<file path="config.mk">
export PLATFORM = ihp-sg13g2
export DESIGN_NAME = hazard_ctrl_stage
export DESIGN_NICKNAME = d
export VERILOG_FILES = /design/src/rtl/hazard_ctrl_stage.sv
export SDC_FILE = /design/constraint.sdc
export NUM_CORES = 1
export LEC_CHECK = 0
export BUFFER_PORTS_ARGS = -buffer_cell sg13g2_buf_2
export CORE_ASPECT_RATIO = 1.1
export CORE_MARGIN = 25
export CORE_UTILIZATION = 45
export CTS_CLUSTER_SIZE = 6
export DETAILED_ROUTE_END_ITERATION = 8
export PLACE_DENSITY = 0.75
export RECOVER_POWER = 50
export REMOVE_ABC_BUFFERS = 1
export SLEW_MARGIN = 20
export SYNTH_ARGS = -nofsm -noshare
export SYNTH_HDL_FRONTEND = slang
export SYNTH_SLANG_ARGS = --single-unit
</file>
<file path="constraint.sdc">
create_clock -name clk -period 3.1 [get_ports clk]
set_input_delay 0.62 -clock clk [delete_from_list [all_inputs] [get_ports clk]]
set_output_delay 0.62 -clock clk [all_outputs]
set_load 0.005 [all_outputs]
</file>
<file path="src/rtl/hazard_ctrl_stage.sv">
// ID/EX control register with load-use hazard detection, multi-cycle bubble
// insertion, external stall/flush handling and a saturating bubble counter.
module hazard_ctrl_stage #(
  parameter int CTRL_W       = 10,
  parameter int MEM_READ_BIT = 1,
  parameter int REG_ADDR_W   = 5,
  parameter int LOAD_LAT     = 1,
  parameter int CNT_W        = 16
) (
  input  logic                  clk,
  input  logic                  rst_n,
  input  logic [CTRL_W-1:0]     ctrl_in,
  input  logic [REG_ADDR_W-1:0] id_rd,
  input  logic [REG_ADDR_W-1:0] id_rs1,
  input  logic [REG_ADDR_W-1:0] id_rs2,
  input  logic                  id_rs1_used,
  input  logic                  id_rs2_used,
  input  logic                  ext_stall,
  input  logic                  flush,
  output logic [CTRL_W-1:0]     ctrl_out,
  output logic [REG_ADDR_W-1:0] ex_rd,
  output logic                  stall_out,
  output logic [CNT_W-1:0]      bubble_count
);

  localparam int REM_W = $clog2(LOAD_LAT) + 1;

  typedef enum logic {IDLE, STALL} state_t;

  state_t           state;
  logic [REM_W-1:0] remaining;
  logic             hazard;

  assign hazard = ctrl_out[MEM_READ_BIT] && (ex_rd != '0) &&
                  ((id_rs1_used && (id_rs1 == ex_rd)) ||
                   (id_rs2_used && (id_rs2 == ex_rd)));

  assign stall_out = rst_n && !flush &&
                     (ext_stall || (state == STALL) || hazard);

  always_ff @(posedge clk or negedge rst_n) begin
    if (!rst_n) begin
      ctrl_out     <= '0;
      ex_rd        <= '0;
      state        <= IDLE;
      remaining    <= '0;
      bubble_count <= '0;
    end else if (flush) begin
      ctrl_out  <= '0;
      ex_rd     <= '0;
      state     <= IDLE;
      remaining <= '0;
    end else if (ext_stall) begin
      ctrl_out  <= ctrl_out;
      ex_rd     <= ex_rd;
    end else if ((state == IDLE) && hazard) begin
      ctrl_out <= '0;
      ex_rd    <= '0;
      if (bubble_count != '1)
        bubble_count <= bubble_count + CNT_W'(1);
      // First bubble is issued here; STALL only covers the remaining LOAD_LAT-1.
      if (LOAD_LAT > 1) begin
        remaining <= REM_W'(LOAD_LAT - 1);
        state     <= STALL;
      end
    end else if (state == STALL) begin
      ctrl_out  <= '0;
      ex_rd     <= '0;
      remaining <= remaining - REM_W'(1);
      if (bubble_count != '1)
        bubble_count <= bubble_count + CNT_W'(1);
      if (remaining == REM_W'(1))
        state <= IDLE;
    end else begin
      ctrl_out <= ctrl_in;
      ex_rd    <= id_rd;
    end
  end

endmodule
</file>
# After elaboration in Yosys (flattened, before gate mapping)
# Index checks and enable logic that the tools add are counted.
[op_classes]
n_mux = 20
n_bitwise = 3
addsub = 2
reduce_logical = 17
n_eq_ne = 5
[ops]
columns = ["cell", "n"]
rows = [
  ["two-way mux 16 bit", 3],
  ["two-way mux 10 bit", 4],
  ["two-way mux 5 bit", 4],
  ["adder 16 x 1 -> 16 bit, second input constant", 1],
  ["!= test 16 bit, second input constant", 1],
  ["== test 5 bit", 2],
  ["two-way mux 1 bit", 9],
  ["logical AND 1 bit", 7],
  ["AND reduction 3 bit", 2],
  ["nonzero test 5 bit", 1],
  ["nonzero test 2 bit", 2],
  ["logical OR 1 bit", 3],
  ["NOT 1 bit", 3],
  ["!= test 2 x 1 -> 1 bit, second input constant", 1],
  ["!= test 2 bit, second input constant", 1],
  ["AND reduction 2 bit", 1],
  ["zero test 1 bit", 1],
  ["subtractor 1 bit, second input constant", 1],
]
[totals]
out_inout_bits = 32
elab_cells = 52
reg_bits = 33
in_bits = 31

# Longest topological paths before layout
# Gate-level depths: netlist of the first run.
[depth]
word_depth = 8
depth_mapped = 7
mapped_depth_nobuf = 6

# Worst setup path after synthesis of the first run
# No wires, ideal clock.
[synth_timing]
kind = "input -> output"
start = "input port id_rs2[4]"
end = "output port stall_out"
required_ns = 2.480
path_buffers = 0
arrival_ns = 1.339
setup_slack_ns = 1.141
cell_stages = 6
cell_sequence = "xor2_1 > nor4_2 > a22oi_1 > o21ai_1 > nor2_1 > nor3_1"
[synth_via]
elab_chain_cells = 6
[synth_rtl]
columns = ["item", "line", "source"]
rows = [
  ["start: declaration", "15", "input logic [REG_ADDR_W-1:0] id_rs2,"],
  ["== test 5 bit", "36", "(id_rs2_used && (id_rs2 == ex_rd)));"],
  ["logical AND 1 bit", "36", ""],
  ["logical OR 1 bit", "35", "((id_rs1_used && (id_rs1 == ex_rd)) ||"],
  ["logical AND 1 bit", "34", "assign hazard = ctrl_out[MEM_READ_BIT] && (ex_rd != '0) &&"],
  ["logical OR 1 bit", "39", "(ext_stall || (state == STALL) || hazard);"],
  ["logical AND 1 bit", "38", "assign stall_out = rst_n && !flush &&"],
  ["end: declaration", "22", "output logic stall_out,"],
]
# No other way between the ends.

# Worst setup path in the final report of the first run
[layout_timing]
start = "input port id_rs1[4]"
end = "output port stall_out"
[layout_via]
elab_chain_cells = 6
[layout_rtl]
columns = ["item", "line", "source"]
rows = [
  ["start: declaration", "14", "input logic [REG_ADDR_W-1:0] id_rs1,"],
  ["== test 5 bit", "35", ""],
  ["logical AND 1 bit", "35", ""],
  ["logical OR 1 bit", "35", ""],
  ["logical AND 1 bit", "34", ""],
  ["logical OR 1 bit", "39", ""],
  ["logical AND 1 bit", "38", ""],
]
# No other way between the ends.

==> summary.txt, run 1 <==
Status
  – Status: complete, no violations

Logic synthesis
  – Post-synthesis mux area share: 0.00618
  – Compound-Gate Fraction of Synth Area: 0.0920
  – Post-synthesis simple-gate area fraction: 0.199
  – Cell variety after synth: 28
  – Mapped Cells: 153
  – Seq cells post-synth: 33
  – Cell Area, Synth: 2940 µm²
  – Yosys warnings: 1
  – Largest family of logic cells by synthesized area: simple AND/OR/NAND/NOR gates
  – Post-synthesis sequential area ratio: 0.550
  – Avg Cell Area, Syn: 19.2 µm²
  – Xor-xnor portion of the synthesized cell area: 0.114

Critical path
  – Crit path kind: primary input to output pin
  – Nature of the critical path endpoint: output pin
  – Reg2Reg Setup Slack: 1.48 ns
  – Arrival @ worst endpoint: 1.60 ns
  – R2R depth: 7
  – Critical path launch point type: primary input
  – Required time of the critical path: 2.48 ns
  – Peak fanout along the critical path: 6

Die
  – Core area: 6350 µm²
  – Die area: 17,100 µm²
  – Chip Width: 127 µm
  – # IOs: 63
  – # rows: 22
  – Die Y: 135 µm
  – Initial Util: 0.463
  – Tapcells: 0

CTS
  – Clock Sinks: 33
  – Post-CTS setup buffer count: 0
  – CTS Root Cell: buf_4
  – Worst skew pair latency: 0.22 ns
  – PostCTS Resize Cnt: 0
  – Cts hold-fix bufs: 0
  – Clk slew on worst S/H paths: 0.04 ns
  – CTS tree: done
  – TritonCTS buffer count: 9
  – H-Tree Depth: 3
  – Clk buf depth: 2

Place
  – PortBufs: 62
  – GPL Wtd Cong: 0.537
  – Cell area after placement: 3500 µm²
  – Final HPWL DP: 4.99 mm

Global route
  – GR Overflow Total: 0
  – Global-route wire length before repair: 9.26 mm
  – Vias in the first global route: 1,369
  – Total GRT Usage: 0.0514
  – Initial antenna violation count: 0
  – Pin count of the biggest net entering global routing: 9

Final layout
  – Share of layout cells above drive strength 1: 0.186
  – Final Cell Area: 3610 µm²
  – NumNets Final: 262
  – Fillers: 361
  – Multi-input gate area: 1210 µm²
  – Area delta synth->final: 23.0%
  – Sequential cell area: 1620 µm²
  – N_diodes: 0

Timing
  – Post-layout min period: 2.22 ns
  – Clock Skew: 0.00467 ns
  – Post-route setup TNS: 0 ns
  – Final setup violation count: 0
  – Slew HR: 0.884
  – Final hold violations: 0
  – Slew Limit Fails: 0
  – Fmax: 0.451 GHz
  – Tcrit/Tclk final: 0.715
  – RSZ-0062 raised after global routing: no
  – Max-fanout violation count: 0
  – Worst slew pin tran: 0.291 ns

Routing
  – Metal4 routed WL: 98 µm
  – WL/cell: 26.2 µm
  – Vias/cell: 5.44
  – Post-DRT Antenna Nets: 0
  – TritonRoute pass-1 iters: 4
  – Drt first-iter violations: 75
  – Total wire length: 6.19 mm
  – Vias: 1,285
  – Metal2 wire length: 3.56 mm
  – Routed wl Metal3: 2.53 mm
  – Remaining routing DRC violations: 0

Power and ir drop
  – Pwr per Cell Area: 239 nW/µm²
  – Peak supply drop: 1.50 mV
  – Leakage: 186 nW

Flow run
  – Max-cap violations: 0

Worst hold path
  – Hold Path Depth: 1
  – Hold WC Path Type: flop to flop
-- cells by family (layout without fill, tap and decap cells) --
logic type,after synthesis,after routing
compound gates,23,23
xor+xnor,23,23
buf+inv,14,97
flops,33,33
mux,1,1
simple gates,59,59
-- worst max-delay path: stages --
cell     delay [ns]
buf_2          0.06
xor2_1         0.10
nor4_2         0.18
a22oi_1        0.10
o21ai_1        0.26
nor2_1         0.08
nor3_1         0.09
buf_2          0.11
-- report_power, final --
| group | internal, W | switching (W) |
|---|---|---|
| clock | 0.000113 | 0.000105 |
| sequential | 0.000581 | 0.00000858 |
| combinational | 0.0000297 | 0.0000270 |
| total | 0.000724 | 0.000141 |
-- registers in the layout, summed over array words and instances (netlist names) --
register,flops
bubble_count,16
ctrl_out,10
ex_rd,5
remaining,1
state,1
-- layout make-up --
class                      count  area share
inverter                      11      0.0166
sequential                    33       0.447
clock inverter                 7      0.0105
multi-input combinational    106       0.334
timing repair buffer          70       0.156
clock buffer                   9      0.0361
-- placed cells by master (no fill, tap or decap), drive strengths merged, types with 4 or more instances in the layout --
cell	n
xnor2	10
buf	79
nand2	5
nand3	4
xor2	13
inv	18
nor3	8
nor4	4
a21o	15
and2	18
nor2	10
dfrbpq	33
-- routing by layer --
layer / GRT usage / up-vias / share of wire
Metal2: 0.135 / 563 / 0.58
Metal1: - / 702 / -
Metal5: 0 / - / 0
Metal4: 0 / 0 / 0.016
Metal3: 0.0773 / 20 / 0.41
-- cell usage after synthesis (all sizes together) --
| cell type | number | share of area |
|---|---|---|
| a21o | 15 | 0.065 |
| a21oi | 3 | 0.0093 |
| a221oi | 1 | 0.0049 |
| a22oi | 1 | 0.0037 |
| and2 | 18 | 0.056 |
| and3 | 1 | 0.0043 |
| and4 | 2 | 0.0099 |
| buf | 3 | 0.019 |
| dfrbpq | 33 | 0.55 |
| inv | 11 | 0.020 |
| mux2 | 1 | 0.0062 |
| nand2 | 5 | 0.012 |
| nand3 | 4 | 0.012 |
| nand4 | 1 | 0.0037 |
| nor2 | 10 | 0.026 |
| nor2b | 2 | 0.0062 |
| nor3 | 8 | 0.025 |
| nor4 | 4 | 0.026 |
| o21ai | 3 | 0.0093 |
| or2 | 1 | 0.0031 |
| or3 | 1 | 0.0043 |
| or4 | 2 | 0.011 |
| xnor2 | 10 | 0.049 |
| xor2 | 13 | 0.064 |
-- path summary, 6_finish.rpt --
kind                             startpoint               end
hold reg to reg            bubble_count[12]  bubble_count[12]
max in group asynchronous             rst_n   bubble_count[8]
hold / removal             bubble_count[12]  bubble_count[12]
setup / recovery                  id_rs1[4]         stall_out
setup reg to reg            bubble_count[2]   bubble_count[4]
min in group asynchronous             rst_n          ex_rd[3]
-- per-stage QoR --
step | total power [W] | util | instances | setup slack [ns] | hold slack, ns
2_1_floorplan | 0.000618 | - | 150 | 1.14 | 0.272
3_3_place_gp | 0.000656 | 0.552 | 220 | 0.921 | 0.275
3_5_place_dp | 0.000657 | 0.552 | 220 | 0.889 | 0.287
4_1_cts | 0.000876 | 0.579 | 236 | 0.887 | 0.300
5_1_grt | 0.000900 | 0.569 | 236 | 0.812 | 0.317
6_report | 0.000865 | 0.569 | 236 | 0.883 | 0.296
Power figures use the tool's default switching activity.
==> inputs of run 2 (changes only) <==
- ABC_AREA: default -> 1
- PLACE_DENSITY: 0.75 -> 0.76
- clock period: 3.1 -> 2.2 ns (I/O delays scaled with it)
==> summary.txt, run 2 <==
Logic synthesis
  – Avg Cell Area, Syn: 15.4 µm² (-20%)
  – Mapped Cells: 189 (+24%)
  – Post-synth top flop: dfrbpq_1
  – Synth top area cells: dfrbpq_1, nand2_1, o21ai_1
  – Top-count cell post-synth: nand2_1
  – Synth cell count leaders: nand2_1, dfrbpq_1, inv_1
  – Seq cells post-synth: 33 (unchanged)
  – Yosys top cell area share: 0.554 (+0.00376)
  – Cell Area, Synth: 2920 µm² (-0.68%)
  – Post-synthesis sequential area ratio: 0.554 (+0.00376)
  – Cell variety after synth: 18 (-36%)
  – Biggest area consumer among synthesized cells: dfrbpq_1
  – Yosys warnings: 1 (unchanged)

CTS
  – Worst skew pair latency: 0.22 ns (about the same)
  – CTS Root Cell: buf_4
  – Clock Sinks: 33 (unchanged)
  – Post-CTS setup buffer count: 0 (unchanged)
  – Clk buf depth: 2 (unchanged)
  – H-Tree Depth: 3 (unchanged)
  – Clk slew on worst S/H paths: 0.04 ns (about the same)
  – TritonCTS buffer count: 9 (unchanged)
  – Cts hold-fix bufs: 0 (unchanged)
  – PostCTS Resize Cnt: 0 (unchanged)
  – CTS tree: done

Timing
  – Max-fanout violation count: 0 (unchanged)
  – Worst slew pin tran: 0.291 ns (-0.000437 ns)
  – Slew Limit Fails: 0 (unchanged)
  – RSZ-0062 raised after global routing: no
  – Tcrit/Tclk final: 0.748
  – Final hold violations: 0 (unchanged)
  – Post-route setup TNS: 0 ns (unchanged)
  – Post-layout min period: 1.65 ns
  – Clock Skew: 0.00508 ns (+0.000409 ns)
  – Fmax: 0.608 GHz
  – Final worst slack: 0.555 ns (-0.328 ns)
  – Slew HR: 0.884 (about the same)
  – Final setup violation count: 0 (unchanged)

Routing
  – Post-DRT Antenna Nets: 0 (unchanged)
  – TritonRoute pass-1 iters: 4 (unchanged)
  – Drt first-iter violations: 83 (+11%)
  – Remaining routing DRC violations: 0 (unchanged)
  – WL/cell: 22.4 µm (-14%)
  – Vias: 1,357 (+5.6%)
  – Total wire length: 6.11 mm (-1.3%)
  – Vias/cell: 4.99 (-8.4%)

Flow run
  – Max-cap violations: 0 (unchanged)

Final layout
  – NumNets Final: 298 (+14%)
  – Final Cell Area: 3640 µm² (+0.80%)
  – Area delta synth->final: 24.9%
  – Most frequent cells in the layout: buf_2, inv_1, nand2_1
  – Commonest non-fill, non-tap cell in the layout: buf_2
  – Most flop-heavy register: bubble_count
  – Registers with the most flip-flops: bubble_count x16, ctrl_out x10, ex_rd x5
  – N_diodes: 0 (unchanged)
  – Max reg flops: 16 (unchanged)
  – Cell Count, Final, Fillers Out: 272 (+15%)
  – Share of layout cells above drive strength 1: 0.202 (+0.0158)

Worst hold path
  – Hold WC Path Type: flop to flop
  – Hold Path Depth: 1 (unchanged)

Die
  – Initial Util: 0.482 (+0.0187)
  – Die area: 17,000 µm² (-0.42%)
  – # IOs: 63 (unchanged)
  – Core area: 6060 µm² (-4.5%)
  – Chip Width: 127 µm (-0.21%)
  – Tapcells: 0 (unchanged)
  – # rows: 21 (-4.5%)
  – Die Y: 134 µm (-0.21%)

Place
  – GPL Wtd Cong: 0.565 (+5.2%)
  – Final HPWL DP: 5.07 mm (+1.7%)
  – Cell total after placement: 256 (+16%)
  – Cell area after placement: 3520 µm² (+0.36%)
  – PortBufs: 62 (unchanged)
  – Worst slack at placement: 0.512 ns (-0.377 ns)

Critical path
  – Nature of the critical path endpoint: output pin
  – Peak fanout along the critical path: 2 (-4)
  – Arrival @ worst endpoint: 1.21 ns (-0.39 ns)
  – R2R depth: 11 (+4)
  – Critical path launch point type: primary input
  – Crit path kind: primary input to output pin
  – Required time of the critical path: 1.76 ns (-0.72 ns)

Global route
  – Vias in the first global route: 1,454 (+6.2%)
  – Pin count of the biggest net entering global routing: 9 (unchanged)
  – Global-route wire length before repair: 9.33 mm (+0.78%)
  – Initial antenna violation count: 0 (unchanged)
  – GR Overflow Total: 0 (unchanged)
  – Total GRT Usage: 0.0519 (+0.000502)

Power and ir drop
  – Pwr per Cell Area: 334 nW/µm² (+40%)
  – Pwr Total: 0.00122 W (+41%)
  – Leakage: 165 nW (-11%)
  – Peak supply drop: 2.61 mV (+74%)

Status
  – Status: complete, no violations
==> run 2: cell count changes in the layout (fill, tap and decap cells not counted), moves of 3 or more <==
cell / delta
a21o_1: -15
a21oi_1: +5
and2_1: -18
buf_1: -10
buf_2: +9
inv_1: +20
nand2_1: +29
nand2_2: +3
nor2_1: +13
nor3_1: -4
nor4_2: -3
o21ai_1: +20
xor2_1: -6
==> run 2: report_power, final <==
| part | switching (W) | internal, W | total, W |
|---|---|---|---|
| combinational | 0.0000424 | 0.0000367 | 0.0000790 |
| clock | 0.000147 | 0.000159 | 0.000306 |
| sequential | 0.0000101 | 0.000822 | 0.000832 |
==> run 2: critical path, cell delays in order <==
cell     delay, ns
buf_2         0.06
xor2_1        0.09
nor3_1        0.14
nand2_1       0.08
nand2_1       0.05
nand2_1       0.06
nand2_1       0.06
o21ai_1       0.06
nor2_1        0.07
buf_2         0.09
==> run 2: path summary, 6_finish.rpt <==
check | start | end | slack [ns]
max reg2reg | bubble_count[0] | bubble_count[4] | 0.67
min | bubble_count[3] | bubble_count[3] | 0.30
max in group asynchronous | rst_n | ex_rd[2] | 1.12
min in group asynchronous | rst_n | bubble_count[8] | 0.60
min reg2reg | bubble_count[3] | bubble_count[3] | 0.30
max | id_rs1[2] | stall_out | 0.55
==> run 2: layer usage <==
metal   global-route usage  vias to the layer above  routed length, µm
Metal1                   -                      776                  -
Metal2               0.122                      567               3010
Metal3              0.0896                       14               3030
Metal4                   0                        0                 61
Metal5                   0                        -                  0
==> run 2: cell families (layout without fill, tap and decap cells) <==
logic type	count (synthesis)	in the layout	share of synthesized area
AND/OR/NAND/NOR	75	75	0.206
XOR/XNOR	15	15	0.0746
flip-flops	33	33	0.554
buffers and inverters	35	118	0.0690
AO/OA/AOI/OAI	31	31	0.0964
==> run 2: metrics by stage <==
stage / hold WS, ns / util
after global placement: 0.282 / 0.580
after detailed placement: 0.289 / 0.580
after global routing: 0.316 / 0.601
final: 0.298 / 0.601
after CTS: 0.299 / 0.608
after floorplan: 0.274 / -
==> run 2: cell type report <==
type | instances | area (µm²)
Clock buffer | 9 | 131
Clock inverter | 7 | 38.1
Fill cell | 342 | 2410
Inverter | 33 | 187
Multi-Input combinational cell | 121 | 1100
Sequential cell | 33 | 1620
Timing Repair Buffer | 69 | 572
